`config.mk`:
```
export PLATFORM = asap7
export DESIGN_NAME = wavegen_i2s_tx_flat
export DESIGN_NICKNAME = d
export VERILOG_FILES = /design/src/rtl/wavegen_pkg.sv /design/src/rtl/wavegen_i2s_tx_if.sv /design/src/rtl/i2s_clk_div.sv /design/src/rtl/wavegen_i2s_tx.sv /design/src/flat_wrapper.sv
export SDC_FILE = /design/constraint.sdc
export NUM_CORES = 1
export LEC_CHECK = 0
export ABC_AREA = 1
export BUFFER_PORTS_ARGS = -buffer_cell BUFx3_ASAP7_75t_R
export CORE_UTILIZATION = 40
export CORNER = BC
export CTS_CLUSTER_SIZE = 40
export DETAILED_ROUTE_END_ITERATION = 12
export SLEW_MARGIN = 15
export SYNTH_ARGS = -nofsm -noshare
export SYNTH_HDL_FRONTEND = slang
export SYNTH_SLANG_ARGS = --single-unit
```
`constraint.sdc`:
```
# times in ps, capacitances in fF
create_clock -name clk -period 600 [get_ports clk]
set_clock_uncertainty 5 [all_clocks]
set_input_delay 90 -clock clk [delete_from_list [all_inputs] [get_ports clk]]
set_output_delay 90 -clock clk [all_outputs]
set_load 5 [all_outputs]
```
`src/rtl/wavegen_pkg.sv`:
```
// Shared sample types for the waveform generator and its I2S transmitter.
// The generator wrapper reuses the same sample and pair definitions.
package wavegen_pkg;

  localparam int SAMPLE_W = 16;

  typedef logic signed [SAMPLE_W-1:0] sample_t;

  typedef struct packed {
    sample_t a;
    sample_t b;
  } sample_pair_t;

endpackage

```
`src/rtl/wavegen_i2s_tx_if.sv`:
```
// Sample-pair valid/ready handshake feeding the I2S transmitter.
// The source drives a/b/valid; the transmitter answers with ready.
interface wavegen_i2s_tx_if
  import wavegen_pkg::*;
#(
  parameter int DATA_WIDTH = SAMPLE_W
);

  logic [DATA_WIDTH-1:0] a;
  logic [DATA_WIDTH-1:0] b;
  logic                  valid;
  logic                  ready;

  modport master (
    output a, b, valid,
    input  ready
  );

  modport slave (
    input  a, b, valid,
    output ready
  );

endinterface

```
`src/rtl/i2s_clk_div.sv`:
```
// BCLK divider: toggles bclk every BCLK_HALF clk cycles while enabled.
// fall strobes on the cycle whose edge takes bclk from 1 to 0.
module i2s_clk_div #(
  parameter int BCLK_HALF = 4
) (
  input  logic clk,
  input  logic rst,
  input  logic en,
  output logic bclk,
  output logic fall
);

  localparam int DW = (BCLK_HALF > 1) ? $clog2(BCLK_HALF) : 1;
  localparam logic [DW-1:0] LAST = DW'(BCLK_HALF - 1);

  logic [DW-1:0] div;
  logic          wrap;

  assign wrap = (div == LAST);
  assign fall = en && wrap && bclk;

  // Divider counter and bit clock; held at zero while disabled.
  always_ff @(posedge clk) begin
    if (rst || !en) begin
      div  <= '0;
      bclk <= 1'b0;
    end else if (wrap) begin
      div  <= '0;
      bclk <= ~bclk;
    end else begin
      div  <= div + 1'b1;
    end
  end

endmodule

```
`src/rtl/wavegen_i2s_tx.sv`:
```
// I2S transmitter: one holding register, frame register and serializer.
// Channel A goes out on lrclk=0, channel B on lrclk=1, MSB one BCLK late.
module wavegen_i2s_tx
  import wavegen_pkg::*;
#(
  parameter int DATA_WIDTH = SAMPLE_W,
  parameter int SLOT_WIDTH = 32,
  parameter int BCLK_HALF  = 4
) (
  input  logic              clk,
  input  logic              rst,
  input  logic              en,
  wavegen_i2s_tx_if.slave   src,
  output logic              bclk,
  output logic              lrclk,
  output logic              sdata,
  output logic              frame_start,
  output logic              underrun,
  input  logic              clr_underrun
);

  localparam int PW = $clog2(2 * SLOT_WIDTH);
  localparam int IW = (DATA_WIDTH > 1) ? $clog2(DATA_WIDTH) : 1;
  localparam logic [PW-1:0] POS_LAST = PW'(2 * SLOT_WIDTH - 1);
  localparam logic [PW-1:0] POS_B = PW'(SLOT_WIDTH);

  typedef struct packed {
    logic [DATA_WIDTH-1:0] a;
    logic [DATA_WIDTH-1:0] b;
  } pair_t;

  pair_t         hold;
  pair_t         frame;
  logic          full;
  logic          fall;
  logic          start;
  logic          accept;
  logic [PW-1:0] pos;
  logic [PW-1:0] pos_nxt;
  logic          lr_nxt;
  logic          sd_nxt;
  int            p;

  i2s_clk_div #(
    .BCLK_HALF(BCLK_HALF)
  ) u_div (
    .clk (clk),
    .rst (rst),
    .en  (en),
    .bclk(bclk),
    .fall(fall)
  );

  assign accept    = src.valid && !full;
  assign start     = fall && (pos == POS_LAST);
  assign src.ready = !full;

  // Next slot position and the lrclk/sdata values it selects.
  always_comb begin
    pos_nxt = (pos == POS_LAST) ? '0 : pos + 1'b1;
    lr_nxt  = (pos_nxt >= POS_B);
    p       = int'(pos_nxt);
    sd_nxt  = 1'b0;
    if (p >= 1 && p <= DATA_WIDTH) begin
      sd_nxt = frame.a[IW'(DATA_WIDTH - p)];
    end else if (p >= SLOT_WIDTH + 1 &&
                 p <= SLOT_WIDTH + DATA_WIDTH) begin
      sd_nxt = frame.b[IW'(DATA_WIDTH + SLOT_WIDTH - p)];
    end
  end

  // Holding register fill and hand-off to the frame register.
  always_ff @(posedge clk) begin
    if (rst) begin
      hold  <= '0;
      frame <= '0;
      full  <= 1'b0;
    end else if (accept) begin
      hold <= pair_t'({src.a, src.b});
      full <= 1'b1;
    end else if (start && full) begin
      frame <= hold;
      full  <= 1'b0;
    end
  end

  // Slot position and serial outputs, updated on falling BCLK ticks.
  always_ff @(posedge clk) begin
    if (rst || !en) begin
      pos   <= POS_LAST;
      lrclk <= 1'b0;
      sdata <= 1'b0;
    end else if (fall) begin
      pos   <= pos_nxt;
      lrclk <= lr_nxt;
      sdata <= sd_nxt;
    end
  end

  // Frame start pulse and sticky underrun; a set beats a clear.
  always_ff @(posedge clk) begin
    if (rst) begin
      frame_start <= 1'b0;
      underrun    <= 1'b0;
    end else begin
      frame_start <= start;
      if (start && !full) begin
        underrun <= 1'b1;
      end else if (clr_underrun) begin
        underrun <= 1'b0;
      end
    end
  end

endmodule

```
`src/flat_wrapper.sv`:
```
// flat-port wrapper written by rule: the top's interface ports become plain ports
module wavegen_i2s_tx_flat import wavegen_pkg::*;
#(
  parameter int DATA_WIDTH = SAMPLE_W,
  parameter int SLOT_WIDTH = 32,
  parameter int BCLK_HALF  = 4
)
  (clk, rst, en, bclk, lrclk, sdata, frame_start, underrun, clr_underrun, src_a, src_b, src_valid, src_ready);
  wavegen_i2s_tx_if #(.DATA_WIDTH(DATA_WIDTH)) src_i ();
  input  logic clk;
  input  logic rst;
  input  logic en;
  output logic bclk;
  output logic lrclk;
  output logic sdata;
  output logic frame_start;
  output logic underrun;
  input  logic clr_underrun;
  input wire logic [$bits(src_i.a)-1:0] src_a;
  input wire logic [$bits(src_i.b)-1:0] src_b;
  input wire logic [$bits(src_i.valid)-1:0] src_valid;
  output wire logic [$bits(src_i.ready)-1:0] src_ready;
  assign src_i.a = src_a;
  assign src_i.b = src_b;
  assign src_i.valid = src_valid;
  assign src_ready = src_i.ready;
  wavegen_i2s_tx #(.DATA_WIDTH(DATA_WIDTH), .SLOT_WIDTH(SLOT_WIDTH), .BCLK_HALF(BCLK_HALF)) u_core (.clk(clk), .rst(rst), .en(en), .src(src_i), .bclk(bclk), .lrclk(lrclk), .sdata(sdata), .frame_start(frame_start), .underrun(underrun), .clr_underrun(clr_underrun));
endmodule
```
# Word-level counts from Yosys, hierarchy flattened

Cells that the tools add are included.

Word-level logic and storage cells: 55
Output and inout bits: 6
Flip-flop bits (word level): 78
Input port bits: 37

Muxes and demuxes: 13
Reduce and logical (&&, ||, !) cells: 15
$lt $le $gt $ge: 7
Equal/unequal tests: 2
Add/sub/neg operators: 4
Bitwise logic cells: 2

Operators with widths:

| cell                  | number |
|---|---|
| $ge A6 B6 Y1 const B  | 2 |
| $lt A4 B6 Y1 const B  | 2 |
| $mux W1               | 10 |
| $bmux W1 S4           | 2 |
| $logic_and A1 B1 Y1   | 8 |
| $sub A1 B4 Y4 const A | 2 |
| $add A6 B1 Y6 const B | 1 |
| $eq A6 B6 Y1 const B  | 1 |
| $ge A6 B1 Y1 const B  | 1 |
| $le A6 B5 Y1 const B  | 1 |
| $le A6 B6 Y1 const B  | 1 |
| $mux W6               | 1 |
| $reduce_bool A2 Y1    | 2 |
| $add A2 B1 Y2 const B | 1 |
| $eq A2 B2 Y1 const B  | 1 |
| $logic_not A1 Y1      | 2 |
| $not A1 Y1            | 2 |
| $reduce_and A2 Y1     | 1 |
| $reduce_or A2 Y1      | 1 |
| $logic_or A1 B1 Y1    | 1 |

# Logic depth before layout (Yosys ltp)

Gate-level depths: netlist of run 1.

Word-level depth: 8
Depth in mapped cells: 10
Mapped depth without buffers: 8

# Hierarchy

A second synthesis of run 1 with hierarchy kept.

Cell total of the unflattened synthesis: 459
Area total of the unflattened synthesis: 60.390 um^2

Modules (own cells, without submodules):

| module         | seq. area each (um^2) | cells an instance | area an instance (um^2) | times used |
|---|---|---|---|---|
| wavegen_i2s_tx | 21.870                | 445               | 58.422                  | 1 |
| i2s_clk_div    | 0.875                 | 14                | 1.968                   | 1 |

# Worst setup path after synthesis of run 1

OpenSTA, ideal clock, no wires.

Path kind: input to register
Start point: in en
End point: reg u_core.frame[10] in the netlist's numbering
Setup slack: 365.4 ps
Setup time: 13.9 ps
Stages: 7
Required time: 581.1 ps
Arrival time: 215.7 ps
Path buffers: 2
Path through: AND3x1 > BUFx3 > AND4x2 > AND2x4 > BUFx6f > NAND2x1 > AOI21x1

Word-level cells in the longest chain between the ends: 5

RTL lines:

| what                               | RTL line             | text |
|---|---|---|
| start, declared                    | flat_wrapper.sv:12   | `input logic en;` |
| $logic_and A1 B1 Y1 (2 in series)  | i2s_clk_div.sv:20    | `assign fall = en && wrap && bclk;` |
| $logic_and A1 B1 Y1                | wavegen_i2s_tx.sv:55 | `assign start = fall && (pos == POS_LAST);` |
| $logic_and A1 B1 Y1                | wavegen_i2s_tx.sv:81 | `end else if (start && full) begin` |
| $reduce_and A2 Y1 (no source line) | --                   |  |
| end signal, assigned               | wavegen_i2s_tx.sv:82 | `frame <= hold;` |
| end, declared                      | wavegen_i2s_tx.sv:33 | `pair_t frame;` |

Every way passes these cells.
A chain may end at the register's enable or synchronous reset.

# Worst setup path after layout of run 1

Start point: reg u_core.pos[0]
End point: reg u_core.frame[28] in the netlist's numbering

Word-level cells in the longest chain between the ends: 4

RTL lines:

| what                               | RTL line             | text |
|---|---|---|
| start, declared                    | wavegen_i2s_tx.sv:38 | `logic [PW-1:0] pos;` |
| start signal, assigned             | wavegen_i2s_tx.sv:94 | `pos <= pos_nxt;` |
| $eq A6 B6 Y1                       | wavegen_i2s_tx.sv:55 |  |
| $logic_and A1 B1 Y1                | wavegen_i2s_tx.sv:55 |  |
| $logic_and A1 B1 Y1                | wavegen_i2s_tx.sv:81 |  |
| $reduce_and A2 Y1 (no source line) | --                   |  |

Every way passes these cells.

==> results of run 1 <==
-- critical path, cell delays in order, from the launching register on --
cell	delay (ps)
DFFHQNx1_ASAP7_75t_R	92
NOR2x1_ASAP7_75t_R	17
AND3x2_ASAP7_75t_R	27
AND4x2_ASAP7_75t_R	56
AND2x4_ASAP7_75t_R	57
NAND2x2_ASAP7_75t_R	11
AOI21x1_ASAP7_75t_R	11
-- area by class of cell --
cell class                 instances  area (µm²)  share of cell area
multi-input combinational        266        27.8               0.455
clock buffer                      16        2.25              0.0367
inverter                          48        2.19              0.0357
timing repair buffer              42        3.67              0.0600
sequential                        78        22.7               0.372
tap                               86        2.51              0.0410
-- state kept, by name (all words and copies together), names as in the netlist --
| name | count |
|---|---|
| u_core.underrun | 1 |
| u_core.pos | 6 |
| u_core.full | 1 |
| u_core.frame_start | 1 |
| u_core.sdata | 1 |
| u_core.lrclk | 1 |
| u_core.frame | 32 |
| u_core.hold | 32 |
| u_core.u_div.div | 2 |
| u_core.u_div.bclk | 1 |
-- layout by cell type (no fill, tap or decap), drive strengths merged --
cell	count
NAND2	87
AO21	37
BUF	58
AND4	2
NAND3	1
OA211	32
XOR2	1
OA21	3
OAI21	16
AND3	6
INV	48
AOI21	54
NOR2	23
DFFHQN	78
AND2	4
-- logic make-up (layout without fill, tap and decap cells) --
logic type / Yosys count / after routing
compound gates: 142 / 142
simple gates: 123 / 123
flops: 78 / 78
buf+inv: 78 / 106
xor+xnor: 1 / 1
-- per-layer routing --
| metal | vias up | wire, µm | share of wire |
|---|---|---|---|
| M6 | 0 | 0 | 0 |
| M3 | 96 | 392 | 0.46 |
| M4 | 41 | 46 | 0.054 |
| M5 | 0 | 36 | 0.042 |
| M7 | - | 0 | 0 |
| M1 | 1422 | - | - |
| M2 | 1772 | 379 | 0.44 |
-- stage by stage --
stage	setup WS, ps	hold slack [ps]	cells	util	power, mW
global placement	259	38.9	520	0.433	0.257
floorplan	365	37.6	422	-	0.248
finish	262	39.8	536	0.450	0.413
detailed placement	258	39.6	520	0.433	0.258
CTS	280	40.0	536	0.450	0.416
global route	265	40.6	536	0.450	0.424
-- final timing paths --
| path | from | to | slack [ps] | depth (start not counted) |
|---|---|---|---|---|
| worst max-delay path | u_core.pos[0] | u_core.frame[28] | 262 | 6 |
| worst min-delay path | u_core.u_div.div[0] | u_core.u_div.div[0] | 40 | 1 |
| worst max register to register | u_core.pos[0] | u_core.frame[28] | 262 | 6 |
| worst min register to register | u_core.u_div.div[0] | u_core.u_div.div[0] | 40 | 1 |
-- power by group --
part,internal (mW),leakage [nW],switching (mW),total [mW]
clock,0.0942,1.90,0.0684,0.163
sequential,0.204,12.5,0.00553,0.210
combinational,0.0197,23.4,0.0210,0.0407
==> flow_metrics.tcl, run 1 <==
set metrics [dict create \
    worstHoldPathType "flip-flop to flip-flop" \
    route.antenna.remaining_nets 0 \
    synth_top_area_share 0.410 \
    coreArea_um2 136 \
    power.density_cell_area_nw_per_um2 6750 \
    drc 0 \
    async_reset_ff_frac 0 \
    synth_comb_area_leader "compound AO/OA/AOI/OAI gates" \
    rsz_0062_raised_after_global_routing "no" \
    gr-max-usage-layer "M2" \
    grt_pass1_vias 3339 \
    grt.total_usage 0.0595 \
    n_fill_cell 720 \
    use_m4 0.0240 \
    critical_setup_path_kind "flip-flop to flip-flop" \
    worst-endpoint-arrival_ps 367 \
    final_setup_violation_count 0 \
    post_drt_wl_per_cell_um 1.60 \
    ys_types 26 \
    firstDrtPassIters 3 \
    yosys.cell_count.top_type "DFFHQNx1_ASAP7_75t_R" \
    synth_warnings 1 \
    ir_drop_v 0.00182 \
    globalRoutem2Util 0.130 \
    timing.slew.headroom 0.303 \
    n_antenna_cell 0 \
    port_buffers 42 \
    slew_violations 0 \
    instance_area_at_placement_um2 58.9 \
    synth_fp_nets 459 \
    drt-total-wl_um 855 \
    final.period_utilization 0.564 \
    die_width_um 13.8 \
    core.rowCount 43 \
    max_slew.worst_pin.slew_ps 223 \
    ctsHtreeMaxLevel 3 \
    grtUsagem3 0.111 \
    cell_types_occupying_the_most_area_after_synthesis "DFFHQNx1_ASAP7_75t_R, AOI21x1_ASAP7_75t_R, NAND2x1_ASAP7_75t_R, OA211x2_ASAP7_75t_R, AO21x1_ASAP7_75t_R" \
    drive_above_1_share 0.278 \
    cp-start-kind "flip-flop" \
    synthesis.area_per_instance_um2 0.132 \
    max_freq_mhz 2960 \
    tritoncts_num_sinks 78 \
    post-synth-top-area-cell "DFFHQNx1_ASAP7_75t_R" \
    net_count_of_the_finished_layout 482 \
    gp_congestion 0.515 \
    first_pass_grt_wire_length_um 1470 \
    area_delta_synth_final_pct 10.2 \
    cts_max_path_buffers 2 \
    cts_root_buffer "BUFx4_ASAP7_75t_R" \
    leakagePower_nw 37.8 \
    post_synth_most_frequent_cells "DFFHQNx1_ASAP7_75t_R, NAND2x1_ASAP7_75t_R, AOI21x1_ASAP7_75t_R" \
    detail_route.iter0.violations 66 \
    detailed_place_hpwl_um 573 \
    critical_path_peak_fanout 35 \
    drt-vias-per-instance 6.21 \
    clkTransAtPathRegs_ps 17 \
    cts_hold_repair.buffers 0 \
    run_status "completed" \
    synth_top_flop_cell "DFFHQNx1_ASAP7_75t_R" \
    clock_latency_ps 47 \
    post_synth_instance_area_um2 55.5 \
    synth_compound_gate_area_share 0.278 \
    fin_setup_tns_ps 0 \
    die-area_um2 190 \
    vias_after_detailed_routing 3331 \
    synth-xor-area-share 0.00289 \
    adder_cell_area_share_of_the_yosys_netlist 0 \
    post-route-cell-area_um2 61.2 \
    cts_repair_resize_count 0 \
    endpoint_kind_of_the_worst_setup_timing_path "flip-flop" \
    crit_required_ps 629 \
    hold_viol_final 0 \
    congestion_overflow_gr 0 \
    ys_ff_latch 78 \
    timing.max_cap.violations 0 \
    initial_utilization 0.408 \
    synth-seq-area-share 0.410 \
    cts_post_setup_buffers_inserted 0 \
    io-pin-count 43 \
    synthesis.instances 422 \
    die_h_um 13.8 \
    simple_gate_area_share_of_the_yosys_netlist 0.219 \
    cts-buffers-inserted 9 \
    cts_tree "done" \
    grt_max_degree 66 \
    minimum_clock_period_after_layout_ps 338 \
]
Note: power is estimated with default switching activity, not from simulation.
==> run 2: changes to the inputs <==
==> constraint.sdc (replaced) <==
# times in ps, capacitances in fF
create_clock -name clk -period 275 [get_ports clk]
set_clock_uncertainty 5 [all_clocks]
set_input_delay 41.25 -clock clk [delete_from_list [all_inputs] [get_ports clk]]
set_output_delay 41.25 -clock clk [all_outputs]
set_load 5 [all_outputs]
==> run 2 against run 1 <==
Effect of this change: via count increased by 3.7%; maximum frequency increased by 46%; power increased by 100%; register-to-register slack got worse by 220 ps; sequential power increased by 120%; die area unchanged; largest cell class unchanged.
==> flow_metrics.tcl, run 2 (synthesis results as in run 1) <==
set metrics [dict create \
    worstHoldPathType "input pin to flip-flop" \
    coreArea_um2 136 \
    critical_path_peak_fanout 19 \
    worst-endpoint-arrival_ps 262 \
    use_m4 0.0249 \
    dp_cells 533 \
    final_common_cell "DFFHQNx1_ASAP7_75t_R" \
    cts_tree "done" \
    timing.slew.headroom 0.642 \
    drt-total-wl_um 885 \
    rsz_0062_raised_after_global_routing "no" \
    critical_path.slowest_cell "DFFHQNx1_ASAP7_75t_R" \
    detailed_place_hpwl_um 622 \
    hold_viol_final 0 \
    cts_max_path_buffers 2 \
    globalRoutem2Util 0.135 \
    area_delta_synth_final_pct 11.9 \
    timing.reg2reg.setup_slack_ps 43 \
    timing.max_cap.violations 0 \
    die-area_um2 190 \
    leakagePower_nw 38.8 \
    worstRegToRegCells 7 \
    final.period_utilization 0.844 \
    n_fill_cell 687 \
    detail_route.iter0.violations 49 \
    n_antenna_cell 0 \
    grtUsagem3 0.117 \
    cts_hold_repair.buffers 1 \
    clock_latency_ps 47 \
    die_width_um 13.8 \
    crit_required_ps 305 \
    minimum_clock_period_after_layout_ps 232 \
    io-pin-count 43 \
    power.density_cell_area_nw_per_um2 13600 \
    cts_root_buffer "BUFx4_ASAP7_75t_R" \
    endpoint_kind_of_the_worst_setup_timing_path "flip-flop" \
    tritoncts_num_sinks 78 \
    firstDrtPassIters 3 \
    cp-start-kind "flip-flop" \
    hold_start "src_a[8]" \
    critical_path.max_stage_delay_ps 48 \
    route.antenna.remaining_nets 0 \
    vias_after_detailed_routing 3453 \
    drive_above_1_share 0.300 \
    timing.critical_path.buf_inv 1 \
    cts_repair_resize_count 0 \
    port_buffers 42 \
    r2r_end "u_core.frame[7]" \
    largest_registers "u_core.frame (32), u_core.hold (32), u_core.pos (6)" \
    grt_pass1_vias 3409 \
    grt_max_degree 35 \
    critical_setup_path_kind "flip-flop to flip-flop" \
    initial_utilization 0.408 \
    congestion_overflow_gr 0 \
    drc 0 \
    gr-max-usage-layer "M2" \
    cts-buffers-inserted 9 \
    gp_congestion 0.517 \
    post_drt_wl_per_cell_um 1.61 \
    core.rowCount 43 \
    grt.total_usage 0.0616 \
    ir_drop_v 0.00417 \
    max_freq_mhz 4310 \
    max_slew.worst_pin.slew_ps 115 \
    drt-vias-per-instance 6.28 \
    ctsHtreeMaxLevel 3 \
    net_count_of_the_finished_layout 496 \
    crit_path_cell_trace "NOR2x2 -> AND3x1 -> AND4x2 -> AND2x4 -> BUFx6f -> NAND2x1 -> AOI21x1" \
    cts_post_setup_buffers_inserted 0 \
    first_pass_grt_wire_length_um 1520 \
    finalNonFillerCells 550 \
    run_status "completed" \
    slew_violations 0 \
    regToRegStartpoint "u_core.u_div.div[0]" \
    clkTransAtPathRegs_ps 18 \
    final_setup_violation_count 0 \
    final.hold.worst_slack_ps 5.87 \
    die_h_um 13.8 \
    fin_setup_tns_ps 0 \
    critical_path.top_delay_family "simple AND/OR/NAND/NOR gates" \
    final_cell_mix "DFFHQNx1_ASAP7_75t_R, NAND2x1_ASAP7_75t_R, AOI21x1_ASAP7_75t_R" \
    worstHoldPathCells 2 \
    endpoint_of_the_worst_hold_timing_path "u_core.hold[24]" \
]
run 2: cell count changes in the layout (fill, tap and decap cells not counted), sizes merged:
cell | before | now
BUF | 58 | 70
INV | 48 | 50
run 2: stage by stage:
stage,area (µm²),setup slack (ps),util,power [mW]
2_1_floorplan,55.5,69.0,-,0.541
3_3_place_gp,60.3,46.6,0.443,0.562
3_5_place_dp,60.3,44.9,0.443,0.562
4_1_cts,62.1,40.4,0.457,0.849
5_1_grt,62.1,34.3,0.457,0.866
6_report,62.1,42.8,0.457,0.843
run 2: worst register-to-register path, delay by kind of cell (launching register included):
kind                   cells  stage delay [ps]
DFF                        1               48
buffers and inverters      1               28
and+or+nand+nor            5              131
AOI/OAI and AO/OA          1                9
run 2: worst max-delay path by stage:
stage,from,endpoint,slack (ps),cells after the start
global route,u_core.pos[3],u_core.frame[7],34,7
floorplan,u_core.pos[3],u_core.frame[10],69,7
finish,u_core.u_div.div[0],u_core.frame[7],43,7
CTS,u_core.u_div.div[0],u_core.frame[7],40,7
detailed placement,u_core.u_div.div[0],u_core.frame[7],45,7
global placement,u_core.u_div.div[0],u_core.frame[7],47,7
run 2: area by class of cell:
type                       instances  area [µm²]  share of cell area
clock inverter                     2       0.146             0.00235
clock buffer                      14        1.65              0.0265
sequential                        78        22.7               0.366
tap                               86        2.51              0.0404
multi-input combinational        266        27.8               0.448
timing repair buffer              56        5.06              0.0814
inverter                          48        2.19              0.0352
run 2: routing by layer:
metal / wire (µm) / part of all wire
M2: 381 / 0.43
M3: 419 / 0.47
M4: 45 / 0.051
M5: 39 / 0.044
M6: 0 / 0
M7: 0 / 0
run 2: power breakdown:
part / total (mW) / switching (mW) / internal [mW] / leakage, nW
Sequential: 0.457 / 0.0122 / 0.445 / 12.5
Clock: 0.296 / 0.148 / 0.148 / 1.41
Combinational: 0.0887 / 0.0470 / 0.0417 / 24.9
